`config.mk`:
```
export PLATFORM = ihp-sg13g2
export DESIGN_NAME = load_store_unit
export DESIGN_NICKNAME = d
export VERILOG_FILES = /design/src/rtl/load_store_unit.sv
export SDC_FILE = /design/constraint.sdc
export NUM_CORES = 1
export LEC_CHECK = 0
export ABC_AREA = 0
export BUFFER_PORTS_ARGS = -buffer_cell sg13g2_buf_1
export CAP_MARGIN = 30
export CORE_AREA = 18 18 130 188
export DETAILED_ROUTE_END_ITERATION = 16
export DIE_AREA = 0 0 148 206
export MAX_ROUTING_LAYER = Metal4
export PLACE_DENSITY = 0.8
export SLEW_MARGIN = 15
export SYNTH_ARGS = -nofsm -noshare
export SYNTH_HDL_FRONTEND = slang
export SYNTH_SLANG_ARGS = --single-unit
export TNS_END_PERCENT = 1
```
`constraint.sdc`:
```
create_clock -name clk -period 2 [get_ports clk]
set_clock_uncertainty 0.2 [all_clocks]
set_input_delay 0.1 -clock clk [delete_from_list [all_inputs] [get_ports clk]]
set_output_delay 0.1 -clock clk [all_outputs]
set_load 0.03 [all_outputs]
```
`src/rtl/load_store_unit.sv`:
```
// Load/store unit: splits one load/store command into big-endian
// byte transfers over a req/ack link and reassembles load results.
module load_store_unit #(
  parameter int MEM_AW = 8
) (
  input  logic              clk,
  input  logic              rst_n,
  input  logic              start,
  input  logic [5:0]        opcode,
  input  logic [31:0]       addr,
  input  logic [31:0]       store_data,
  output logic              busy,
  output logic              done,
  output logic [31:0]       load_data,
  output logic              misalign,
  output logic              mem_req,
  output logic              mem_we,
  output logic [MEM_AW-1:0] mem_addr,
  output logic [7:0]        mem_wdata,
  input  logic [7:0]        mem_rdata,
  input  logic              mem_ack
);

  localparam logic [5:0] OP_LB  = 6'b100000;
  localparam logic [5:0] OP_LH  = 6'b100001;
  localparam logic [5:0] OP_LW  = 6'b100011;
  localparam logic [5:0] OP_LBU = 6'b100100;
  localparam logic [5:0] OP_LHU = 6'b100101;
  localparam logic [5:0] OP_SB  = 6'b101000;
  localparam logic [5:0] OP_SH  = 6'b101001;
  localparam logic [5:0] OP_SW  = 6'b101011;

  typedef enum logic [1:0] {
    IDLE = 2'd0,
    XFER = 2'd1,
    DONE = 2'd2
  } state_e;

  state_e            state_q, state_d;
  logic              store_q, store_d;
  logic              sign_q, sign_d;
  logic [2:0]        n_q, n_d;
  logic [1:0]        k_q, k_d;
  logic [MEM_AW-1:0] addr_q, addr_d;
  logic [31:0]       wsh_q, wsh_d;
  logic [23:0]       acc_q, acc_d;
  logic [31:0]       ld_q, ld_d;
  logic              mis_q, mis_d;

  logic              dec_legal;
  logic              dec_store;
  logic              dec_sign;
  logic [2:0]        dec_n;
  logic              dec_align;
  logic              last;
  logic [31:0]       ld_ext;
  logic              unused_addr;

  assign unused_addr = ^addr[31:MEM_AW];

  // Opcode decode: legality, direction, extension and byte count
  always_comb begin
    dec_legal = 1'b1;
    dec_store = 1'b0;
    dec_sign  = 1'b0;
    dec_n     = 3'd1;
    case (opcode)
      OP_LB: dec_sign = 1'b1;
      OP_LH: begin
        dec_sign = 1'b1;
        dec_n    = 3'd2;
      end
      OP_LW:  dec_n = 3'd4;
      OP_LBU: dec_n = 3'd1;
      OP_LHU: dec_n = 3'd2;
      OP_SB:  dec_store = 1'b1;
      OP_SH: begin
        dec_store = 1'b1;
        dec_n     = 3'd2;
      end
      OP_SW: begin
        dec_store = 1'b1;
        dec_n     = 3'd4;
      end
      default: dec_legal = 1'b0;
    endcase
    dec_align = 1'b1;
    if (dec_n == 3'd2) dec_align = ~addr[0];
    if (dec_n == 3'd4) dec_align = (addr[1:0] == 2'b00);
  end

  assign last = ({1'b0, k_q} == (n_q - 3'd1));

  // Final byte joins the accumulator; extend to 32 bits by size/sign
  always_comb begin
    ld_ext = {acc_q, mem_rdata};
    case (n_q)
      3'd1: ld_ext = {{24{sign_q & mem_rdata[7]}}, mem_rdata};
      3'd2: ld_ext = {{16{sign_q & acc_q[7]}}, acc_q[7:0], mem_rdata};
      default: ld_ext = {acc_q, mem_rdata};
    endcase
  end

  // Next-state logic for the command sequencer
  always_comb begin
    state_d = state_q;
    store_d = store_q;
    sign_d  = sign_q;
    n_d     = n_q;
    k_d     = k_q;
    addr_d  = addr_q;
    wsh_d   = wsh_q;
    acc_d   = acc_q;
    ld_d    = ld_q;
    mis_d   = mis_q;
    unique case (state_q)
      IDLE: begin
        if (start) begin
          store_d = dec_store;
          sign_d  = dec_sign;
          n_d     = dec_n;
          k_d     = 2'd0;
          addr_d  = addr[MEM_AW-1:0];
          acc_d   = 24'h0;
          wsh_d   = 32'h0;
          if (dec_store) begin
            case (dec_n)
              3'd1: wsh_d = {store_data[7:0], 24'h0};
              3'd2: wsh_d = {store_data[15:0], 16'h0};
              default: wsh_d = store_data;
            endcase
          end
          if (dec_legal && dec_align) begin
            mis_d   = 1'b0;
            state_d = XFER;
          end else begin
            mis_d   = 1'b1;
            state_d = DONE;
          end
        end
      end
      XFER: begin
        if (mem_ack) begin
          if (last) begin
            state_d = DONE;
            if (!store_q) ld_d = ld_ext;
          end else begin
            k_d    = k_q + 2'd1;
            addr_d = addr_q + {{(MEM_AW-1){1'b0}}, 1'b1};
            wsh_d  = {wsh_q[23:0], 8'h0};
            acc_d  = {acc_q[15:0], mem_rdata};
          end
        end
      end
      DONE: state_d = IDLE;
      default: state_d = IDLE;
    endcase
  end

  // State and datapath registers; reset abandons any transfer
  always_ff @(posedge clk or negedge rst_n) begin
    if (!rst_n) begin
      state_q <= IDLE;
      store_q <= 1'b0;
      sign_q  <= 1'b0;
      n_q     <= 3'd1;
      k_q     <= 2'd0;
      addr_q  <= '0;
      wsh_q   <= 32'h0;
      acc_q   <= 24'h0;
      ld_q    <= 32'h0;
      mis_q   <= 1'b0;
    end else begin
      state_q <= state_d;
      store_q <= store_d;
      sign_q  <= sign_d;
      n_q     <= n_d;
      k_q     <= k_d;
      addr_q  <= addr_d;
      wsh_q   <= wsh_d;
      acc_q   <= acc_d;
      ld_q    <= ld_d;
      mis_q   <= mis_d;
    end
  end

  assign busy      = (state_q != IDLE);
  assign done      = (state_q == DONE);
  assign mem_req   = (state_q == XFER);
  assign mem_we    = mem_req & store_q;
  assign mem_addr  = addr_q;
  assign mem_wdata = wsh_q[31:24];
  assign load_data = ld_q;
  assign misalign  = mis_q;

endmodule

```
==> results.json, run 1 <==
{
  "synth.cell_area_um2": 9860,
  "seq_area_frac_synth_pct": 52.7,
  "synth_area_per_cell_um2": 18.7,
  "p_seq_share_pct": 57.1,
  "syn_inst": 528,
  "antennaDiodeCount": 0,
  "fp-row-count": 44,
  "metal3_usage_pct": 12.6,
  "dr.first_iter.drc_count": 365,
  "slew_viol_final": 0,
  "crit_required_ns": 1.97,
  "hpwl_mm": 15.9,
  "drtPass1Iterations": 5,
  "core_um2": 18500,
  "io_buffers": 110,
  "setup_ws_ns": 0.0950,
  "cts_tree": "built",
  "nets": 828,
  "grt_pass1_vias": 4848,
  "cp-end-kind": "flop",
  "postLayoutCoreUtil_pct": 66.7,
  "grt_pass1_wl_mm": 35.0,
  "ys_types": 34,
  "drc_errors": 0,
  "power_mw": 5.46,
  "dieArea_um2": 30500,
  "drt-metal2-wl_mm": 12.2,
  "cp_cell_sequence": "nand2b_1 -> inv_2 -> buf_1 -> buf_1 -> buf_2 -> a221oi_1 -> dlygate4sd3_1 -> a21oi_1",
  "wl_per_cell_um": 29.9,
  "switching_share_pct": 18.1,
  "clk_pin_slew_worst_paths_ns": 0.03,
  "critical_path.slowest_cell": "dlygate4sd3_1",
  "yosysTopAreaCell": "dfrbpq_1",
  "hold_path.class": "primary input to flop",
  "cp_top_family": "buffers and inverters",
  "synth_area_leaders": "dfrbpq_1 (53%), mux2_1 (8.8%), o21ai_1 (6.1%)",
  "path_buf_inv": 5,
  "power_switching_uw": 987,
  "routed_wl_mm": 22.4,
  "leakage_nw": 496,
  "synth_warnings": 1,
  "fp.dieH_um": 206,
  "place_area_um2": 10500,
  "setup_tns_ns": 0,
  "drive_above_1_share_pct": 4.80,
  "max_slew_margin_pct": 78.9,
  "critPathMaxFanout": 8,
  "synth_seq_cells": 106,
  "synth_top_cell_area_share_pct": 52.7,
  "clock_path_buffers": 2,
  "cts_root_buf": "buf_8",
  "ir_drop_uv": 5450,
  "rsz0062_at_grt": "false",
  "min_period_over_period_pct": 95.3,
  "clkPwrFrac_pct": 33.2,
  "grt_max_degree": 17,
  "final_cell_mix": "buf_1 (184), dfrbpq_1 (106), o21ai_1 (66), dlygate4sd3_1 (63), mux2_1 (48)",
  "grt.total_usage_pct": 14.2,
  "final_cell_area_um2": 12400,
  "place_congestion": 0.722,
  "hold_viol": 0,
  "cts_made_buffers": 17,
  "dr_wl_metal3_mm": 8.15,
  "n_tap_cell": 0,
  "p_int_mw": 4.47,
  "layout_min_cycle_time_ns": 1.91,
  "ant_nets": 0,
  "route.metal4.wl_mm": 2.03,
  "n_fill_cell": 792,
  "max_freq_mhz": 525,
  "htreeDepth": 4,
  "crit_top_cell": "buf_1",
  "violations": "max-fanout violations",
  "drv_fanout": 1,
  "dpl_worst_slack_ns": 0.215,
  "initial_core_util_pct": 53.2,
  "combPwrFrac_pct": 9.7,
  "hp-start": "opcode[1]",
  "via_per_inst": 6.64,
  "cp_data_arrival_time_ns": 1.88,
  "metal4_usage_pct": 1.08,
  "finalSetupViolCount": 0,
  "grt_overflow": 0,
  "gr-usage-metal2_pct": 29.3,
  "clkSinkCount": 106,
  "cap_violations": 0,
  "syn_nets": 610,
  "pin_count": 135,
  "vias": 4982,
  "die_width_um": 148,
  "crit_start": "state_q[1]$_DFFE_PN0P_",
  "syn_to_final_growth_pct": 25.3,
  "antenna_found_initial": 0,
  "status": "finished, violations left",
  "power_density_nw_per_um2": 442,
  "final_common_cell": "buf_1",
  "reg2reg_from": "state_q[1]$_DFFE_PN0P_",
  "worst-setup-path-type": "flop to flop",
  "tightestPinTransition_ns": 0.530,
  "start_kind": "flop",
  "critPathMaxStageDelay_ns": 0.41,
  "grt.busiest_layer": "Metal2",
  "clock_latency_ns": 0.30
}
[registers in the layout (all words and copies together), names as in the netlist]
| name | count |
|---|---|
| load_data | 32 |
| sign_q | 1 |
| wsh_q | 32 |
| acc_q | 24 |
| mem_addr | 8 |
| state_q | 2 |
| n_q | 3 |
| misalign | 1 |
| k_q | 2 |
| store_q | 1 |
[cells by family (layout without fill, tap and decap cells)]
kind of cell,after synthesis,in the layout,share of synthesized area (%)
XOR/XNOR,1,1,0.147
AND/OR/NAND/NOR,133,133,12.7
flip-flops,106,106,52.7
AO/OA/AOI/OAI,146,146,15.4
multiplexers,52,52,9.64
buffers and inverters,90,312,9.42
[layer usage]
metal	vias up	share of wire, %
Metal1	2378	-
Metal2	2288	55
Metal3	316	36
Metal4	0	9.0
Metal5	-	0
[timing repair]
item | in CTS | in global routing
hold buffers | 63 | 0
setup buffers | 0 | 4
endpoints found under the setup margin | 0 | 8
resized for setup | 0 | 1
hold endpoints to repair | 59 | 0
[path summary, 6_finish.rpt]
path | to | slack (ns) | cells after the start
min in group asynchronous | wsh_q[9]$_DFFE_PN0P_ | 0.10 | 2
worst max-delay path | wsh_q[19]$_DFFE_PN0P_ | 0.09 | 8
worst min register to register | wsh_q[10]$_DFFE_PN0P_ | 0.09 | 2
worst max register to register | wsh_q[19]$_DFFE_PN0P_ | 0.09 | 8
max in group asynchronous | wsh_q[0]$_DFFE_PN0P_ | 1.13 | 3
worst min-delay path | store_q$_DFFE_PN0P_ | 0.04 | 4
[tightest hold or removal path, stage by stage]
cell      delay, ns
buf_1          0.11
nand2b_1       0.09
nand4_1        0.13
o21ai_1        0.07
[power by group through the flow]
stage	clock, mW	sequential (mW)	combinational, mW
2_1_floorplan	0	3.18	0.239
3_3_place_gp	0	3.13	0.437
3_5_place_dp	0	3.14	0.452
4_1_cts	1.83	3.12	0.517
5_1_grt	1.91	3.13	0.574
6_report	1.81	3.12	0.527
[through the flow]
| stage | instances | hold slack, ns |
|---|---|---|
| finish | 750 | 0.0449 |
| global route | 750 | 0.0382 |
| CTS | 746 | 0.00746 |
| detailed placement | 660 | 0.0809 |
| global placement | 660 | 0.0765 |
| floorplan | 528 | -0.00299 |
[synthesized netlist by cell type (all sizes together)]
| library cell | n |
|---|---|
| dfrbpq | 106 |
| o21ai | 66 |
| buf | 52 |
| mux2 | 52 |
| nand3 | 41 |
| inv | 38 |
| a22oi | 31 |
| and2 | 28 |
| a21o | 24 |
| a21oi | 15 |
| nand2 | 14 |
| nor3 | 12 |
| nand2b | 11 |
| a221oi | 10 |
| nor2 | 9 |
| or2 | 6 |
| nor2b | 3 |
| nor4 | 3 |
| and4 | 2 |
| nand3b | 2 |
| nand4 | 2 |
| xnor2 | 1 |
[final cells by class]
cell class              count  area [µm²]  area share (%)
clock buffers              17         749            6.07
clock inverters             6        32.7           0.264
inverters                  38         209            1.69
multi-input cells         332        3740            30.3
flip-flops and latches    106        5190            42.0
repair buffers            251        2430            19.7
Power figures use the tool's default switching activity.
==> run 2: changes to the inputs <==
--- a/config.mk
+++ b/config.mk
@@ -11,6 +11,7 @@
 export CORE_AREA = 18 18 130 188
 export DETAILED_ROUTE_END_ITERATION = 16
 export DIE_AREA = 0 0 148 206
+export GPL_TIMING_DRIVEN = 0
 export MAX_ROUTING_LAYER = Metal4
 export PLACE_DENSITY = 0.8
 export SLEW_MARGIN = 15
==> run 2 against run 1 <==
Effect of this change: the flow still finishes with violations (max-fanout violations); sequential share of layout area down 1.0 points; worst hold slack worse by 0.013 ns; sequential power about the same; die area unchanged; routed wire length up 8.3%; non-clock buffer count up 13; clock power about the same.
==> results.json, run 2 (synthesized netlist as in run 1, its figures left out) <==
{
  "htreeDepth": 4,
  "hold_viol": 0,
  "grt_pass1_wl_mm": 37.5,
  "status": "finished, violations left",
  "critPathMaxStageDelay_ns": 0.38,
  "cp-end-kind": "flop",
  "drive_above_1_share_pct": 8.13,
  "min_period_over_period_pct": 96.7,
  "max_freq_mhz": 517,
  "power_density_nw_per_um2": 434,
  "final_cell_mix": "buf_1 (182), dfrbpq_1 (106), o21ai_1 (66), dlygate4sd3_1 (52), mux2_1 (48)",
  "clk_pin_slew_worst_paths_ns": 0.03,
  "finalSetupViolCount": 0,
  "multiInputGateArea_um2": 3740,
  "clkSinkCount": 106,
  "tightestPinTransition_ns": 0.501,
  "grt_overflow": 0,
  "n_fill_cell": 824,
  "fp-row-count": 44,
  "die_width_um": 148,
  "metal4_usage_pct": 1.66,
  "hpwl_mm": 18.0,
  "postLayoutCoreUtil_pct": 68.3,
  "cts_tree": "built",
  "antenna_found_initial": 0,
  "dr_wl_metal3_mm": 9.14,
  "core_um2": 18500,
  "clock_path_buffers": 2,
  "timing.hold.ws_ns": 0.0319,
  "cts_root_buf": "buf_8",
  "violations": "max-fanout violations",
  "fp.dieH_um": 206,
  "nets": 841,
  "reg2reg_from": "n_q[2]$_DFFE_PN0P_",
  "grt_pass1_vias": 5146,
  "reg2reg_slack_ns": 0.12,
  "grt_max_degree": 17,
  "dr.first_iter.drc_count": 373,
  "cp_cell_sequence": "dlygate4sd3_1 -> buf_1 -> nand3b_1 -> a21o_1 -> buf_2 -> buf_1 -> inv_1 -> a221oi_1 -> a21o_1 -> dlygate4sd3_1",
  "hold_path_end": "n_q[2]$_DFFE_PN0P_",
  "cp_data_arrival_time_ns": 1.91,
  "instances_no_fill": 763,
  "grt.busiest_layer": "Metal2",
  "drt-metal2-wl_mm": 12.9,
  "hold_depth": 5,
  "worst-setup-path-type": "primary input to flop",
  "cts_setup_buffers": 0,
  "dp_cells": 688,
  "r2r.worst_path.cells": 10,
  "ir_drop_uv": 10200,
  "via_per_inst": 6.76,
  "ant_nets": 0,
  "rsz0062_at_grt": "false",
  "hold_path.class": "primary input to flop",
  "start_kind": "primary input",
  "critical_path.slowest_cell": "dlygate4sd3_1",
  "drc_errors": 0,
  "dieArea_um2": 30500,
  "leakage_nw": 475,
  "seqCellArea_um2": 5190,
  "metal3_usage_pct": 14.2,
  "crit_required_ns": 1.98,
  "layout_min_cycle_time_ns": 1.93,
  "pin_count": 135,
  "drtPass1Iterations": 5,
  "wl_per_cell_um": 31.8,
  "initial_core_util_pct": 53.2,
  "cap_violations": 0,
  "hp-start": "opcode[0]",
  "routed_wl_mm": 24.3,
  "reg2reg_to": "wsh_q[21]$_DFFE_PN0P_",
  "antennaDiodeCount": 0,
  "route.metal4.wl_mm": 2.28,
  "n_tap_cell": 0,
  "gr-usage-metal2_pct": 30.4,
  "final_common_cell": "buf_1",
  "vias": 5161,
  "max_slew_margin_pct": 80.0,
  "syn_to_final_growth_pct": 28.3,
  "clock_latency_ns": 0.30,
  "io_buffers": 109,
  "slew_viol_final": 0,
  "cts_made_buffers": 17,
  "grt.total_usage_pct": 15.3,
  "drv_fanout": 1,
  "critPathMaxFanout": 8,
  "place_congestion": 0.700
}
run 2: changes by cell type in the layout (fill, tap and decap cells not counted):
cell           change
buf_1              -2
buf_4              +8
dlygate4sd3_1     -11
buf_2              +9
buf_8              +5
buf_16             +4
run 2: how the worst max path moves through the flow:
stage | startpoint | to | slack [ns]
6_report | opcode[5] | state_q[0]$_DFFE_PN0P_ | 0.07
5_1_grt | opcode[5] | state_q[0]$_DFFE_PN0P_ | 0.009
4_1_cts | n_q[1]$_DFFE_PN0P_ | wsh_q[26]$_DFFE_PN0P_ | 0.02
3_5_place_dp | n_q[1]$_DFFE_PN0P_ | wsh_q[26]$_DFFE_PN0P_ | 0.04
3_3_place_gp | rst_n | load_data[13]$_DFFE_PN0P_ | -0.97
2_1_floorplan | k_q[1]$_DFFE_PN0P_ | load_data[0]$_DFFE_PN0P_ | 0.60
run 2: what timing repair did:
action,in CTS,in global routing
hold buffers,52,0
setup endpoints to repair,0,16
endpoints found under the hold margin,61,0
gates resized for setup,0,1
run 2: critical path: cells and delay by family:
family          cells  cell delay (ns)
compound gates      3             0.51
buf+inv             6             1.20
simple gates        1             0.10
run 2: power by group:
part           internal, mW  switching, mW
Combinational         0.239          0.313
Sequential             3.04         0.0791
Clock                  1.21          0.614
Total                  4.48           1.01
run 2: final cells by class:
| cell class | count | share of cell area [%] |
|---|---|---|
| multi-input combinational | 332 | 29.5 |
| sequential | 106 | 41.0 |
| buffer | 52 | 5.69 |
| timing repair buffer | 212 | 15.9 |
| clock inverter | 6 | 0.258 |
| clock buffer | 17 | 5.92 |
| inverter | 38 | 1.65 |
run 2: metrics by stage:
step | cell area (µm²) | power, mW | setup TNS [ns] | setup slack (ns)
CTS | 12700 | 5.50 | 0 | 0.0215
finish | 12700 | 5.49 | 0 | 0.0664
global route | 12700 | 5.63 | 0 | 0.00918
global placement | 10700 | 3.60 | -99.55 | -0.969
detailed placement | 11000 | 3.62 | 0 | 0.0404
floorplan | 9860 | 3.42 | 0 | 0.603
run 2: metal layers:
metal / share of wire, % / up-vias
Metal4: 9.4 / 0
Metal3: 38 / 304
Metal1: - / 2419
Metal2: 53 / 2438
Metal5: 0 / -
==> run 3: changes to the inputs <==
--- a/config.mk
+++ b/config.mk
@@ -8,12 +8,12 @@
 export ABC_AREA = 0
 export BUFFER_PORTS_ARGS = -buffer_cell sg13g2_buf_1
 export CAP_MARGIN = 30
-export CORE_AREA = 18 18 130 188
+export CORE_AREA = 18 18 134 194
 export DETAILED_ROUTE_END_ITERATION = 16
-export DIE_AREA = 0 0 148 206
+export DIE_AREA = 0 0 152 212
 export GPL_TIMING_DRIVEN = 0
 export MAX_ROUTING_LAYER = Metal4
-export PLACE_DENSITY = 0.8
+export PLACE_DENSITY = 0.78
 export SLEW_MARGIN = 15
 export SYNTH_ARGS = -nofsm -noshare
 export SYNTH_HDL_FRONTEND = slang
==> constraint.sdc (replaced) <==
create_clock -name clk -period 1.7 [get_ports clk]
set_clock_uncertainty 0.2 [all_clocks]
set_input_delay 0.085 -clock clk [delete_from_list [all_inputs] [get_ports clk]]
set_output_delay 0.085 -clock clk [all_outputs]
set_load 0.03 [all_outputs]
==> run 3 against run 2 <==
Effect of this change: the run still ends with max-fanout violations unresolved; die area grew 5.7%; worst hold slack gained 0.0094 ns; non-clock buffer count grew 8.
==> results.json, run 3 (synthesized netlist as in run 1, its figures left out) <==
{
  "place_congestion": 0.711,
  "max_slew_margin_pct": 80.0,
  "cts_made_buffers": 17,
  "seqCellArea_um2": 5200,
  "clock_latency_ns": 0.30,
  "die_width_um": 152,
  "dieArea_um2": 32200,
  "fp.dieH_um": 212,
  "nets": 849,
  "drive_above_1_share_pct": 10.9,
  "fp-row-count": 46,
  "initial_core_util_pct": 49.0,
  "clock_path_buffers": 2,
  "dpl_worst_slack_ns": -0.238,
  "antenna_found_initial": 0,
  "hpwl_mm": 17.9,
  "htreeDepth": 4,
  "critical_path.slowest_cell": "dlygate4sd3_1",
  "final_cell_mix": "buf_1 (170), dfrbpq_1 (104), o21ai_1 (66), dlygate4sd3_1 (55), mux2_1 (48)",
  "setup_ws_ns": 0.0153,
  "power_mw": 6.47,
  "routed_wl_mm": 24.3,
  "postLayoutCoreUtil_pct": 63.9,
  "grt_pass1_vias": 5053,
  "via_per_inst": 6.57,
  "pin_count": 135,
  "grt_overflow": 0,
  "ant_nets": 0,
  "reg2reg_from": "n_q[1]$_DFFE_PN0P_",
  "clk_pin_slew_worst_paths_ns": 0.03,
  "n_fill_cell": 918,
  "final_common_cell": "buf_1",
  "grt_pass1_wl_mm": 37.2,
  "crit_required_ns": 1.68,
  "multiInputGateArea_um2": 3750,
  "rsz0062_at_grt": "true",
  "cts_root_buf": "buf_8",
  "critPathMaxStageDelay_ns": 0.43,
  "ir_drop_uv": 6380,
  "r2r.worst_path.cells": 11,
  "hold_path_end": "store_q$_DFFE_PN0P_",
  "core_um2": 20100,
  "cp_cell_sequence": "buf_2 -> dlygate4sd3_1 -> nor3_2 -> a21o_1 -> a221oi_1 -> dlygate4sd3_1 -> a21o_1",
  "power_density_nw_per_um2": 503,
  "cts_tree": "built",
  "antennaDiodeCount": 0,
  "tightestPinTransition_ns": 0.502,
  "dr.first_iter.drc_count": 364,
  "start_kind": "primary input",
  "leakage_nw": 572,
  "slew_viol_final": 0,
  "wl_per_cell_um": 31.5,
  "cp_data_arrival_time_ns": 1.66,
  "status": "finished, violations left",
  "drtPass1Iterations": 5,
  "drc_errors": 0,
  "io_buffers": 109,
  "cp-end-kind": "flop",
  "worst-setup-path-type": "primary input to flop",
  "layout_min_cycle_time_ns": 1.68,
  "syn_to_final_growth_pct": 30.4,
  "violations": "max-fanout violations",
  "path_buf_inv": 3,
  "clkSinkCount": 106,
  "cap_violations": 0,
  "n_tap_cell": 0,
  "cp_top_family": "buffers and inverters",
  "grt_max_degree": 17,
  "critPathMaxFanout": 6,
  "vias": 5067,
  "hp-start": "opcode[3]",
  "max_freq_mhz": 594,
  "hold_path.class": "primary input to flop",
  "min_period_over_period_pct": 99.1,
  "reg2reg_to": "wsh_q[24]$_DFFE_PN0P_",
  "drv_fanout": 1,
  "grt.total_usage_pct": 14.3,
  "reg2reg_slack_ns": 0.05,
  "hold_viol": 0,
  "finalSetupViolCount": 0,
  "hold_depth": 5
}
## run 3: area by class of cell
cell class                 count  area share, %
sequential                   106           40.4
multi-input combinational    332           29.2
timing repair buffer         220           17.1
clock buffer                  17           5.83
buffer                        52           5.60
inverter                      38           1.64
clock inverter                 6          0.254
## run 3: power by group
| part | total, mW | switching [mW] | internal (mW) |
|---|---|---|---|
| sequential | 3.67 | 0.0916 | 3.58 |
| clock | 2.14 | 0.720 | 1.42 |
| combinational | 0.665 | 0.368 | 0.297 |
| total | 6.47 | 1.18 | 5.29 |
## run 3: worst register-to-register path, delay by kind of cell (launching register included)
kind / cells / stage delay (ns)
AO/OA/AOI/OAI: 2 / 0.16
XOR/XNOR: 1 / 0.15
buffers and inverters: 6 / 0.61
flip-flops: 1 / 0.20
multiplexers: 1 / 0.15
AND/OR/NAND/NOR: 1 / 0.06
## run 3: how the worst max path moves through the flow
stage                                  start  slack, ns                  endpoint  cells after the start
after global routing                 mem_ack      -0.07     wsh_q[28]$_DFFE_PN0P_                     12
final                              opcode[2]       0.02    state_q[0]$_DFFE_PN0P_                      7
after CTS                 k_q[1]$_DFFE_PN0P_    0.00001  load_data[8]$_DFFE_PN0P_                      8
after floorplan           k_q[1]$_DFFE_PN0P_       0.30  load_data[0]$_DFFE_PN0P_                      7
after global placement                 rst_n      -1.30  load_data[3]$_DFFE_PN0P_                      1
after detailed placement  n_q[1]$_DFFE_PN0P_      -0.24     wsh_q[24]$_DFFE_PN0P_                     11
## run 3: layer usage
metal / vias to the layer above / global-route usage [%] / routed length (µm)
Metal5: - / - / 0
Metal1: 2430 / - / -
Metal3: 276 / 13.5 / 9330
Metal2: 2361 / 28.6 / 12900
Metal4: 0 / 1.10 / 2000
## run 3: what timing repair did
item	CTS	global route
cloned	0	0
resized for setup	13	22
setup endpoints to repair	56	67
hold buffers	55	0
endpoints found under the hold margin	61	0
pin swaps	1	5
setup buffers	0	5
## run 3: stage by stage
step | TNS (ns) | std cells | area (µm²) | hold WS, ns
6_report | 0 | 771 | 12900 | 0.0413
5_1_grt | -0.383 | 771 | 12900 | 0.0330
4_1_cts | 0 | 766 | 12700 | 0.0230
3_5_place_dp | -6.21 | 688 | 11000 | 0.0800
3_3_place_gp | -132.27 | 637 | 10700 | 0.0733
2_1_floorplan | 0 | 528 | 9860 | -0.0180
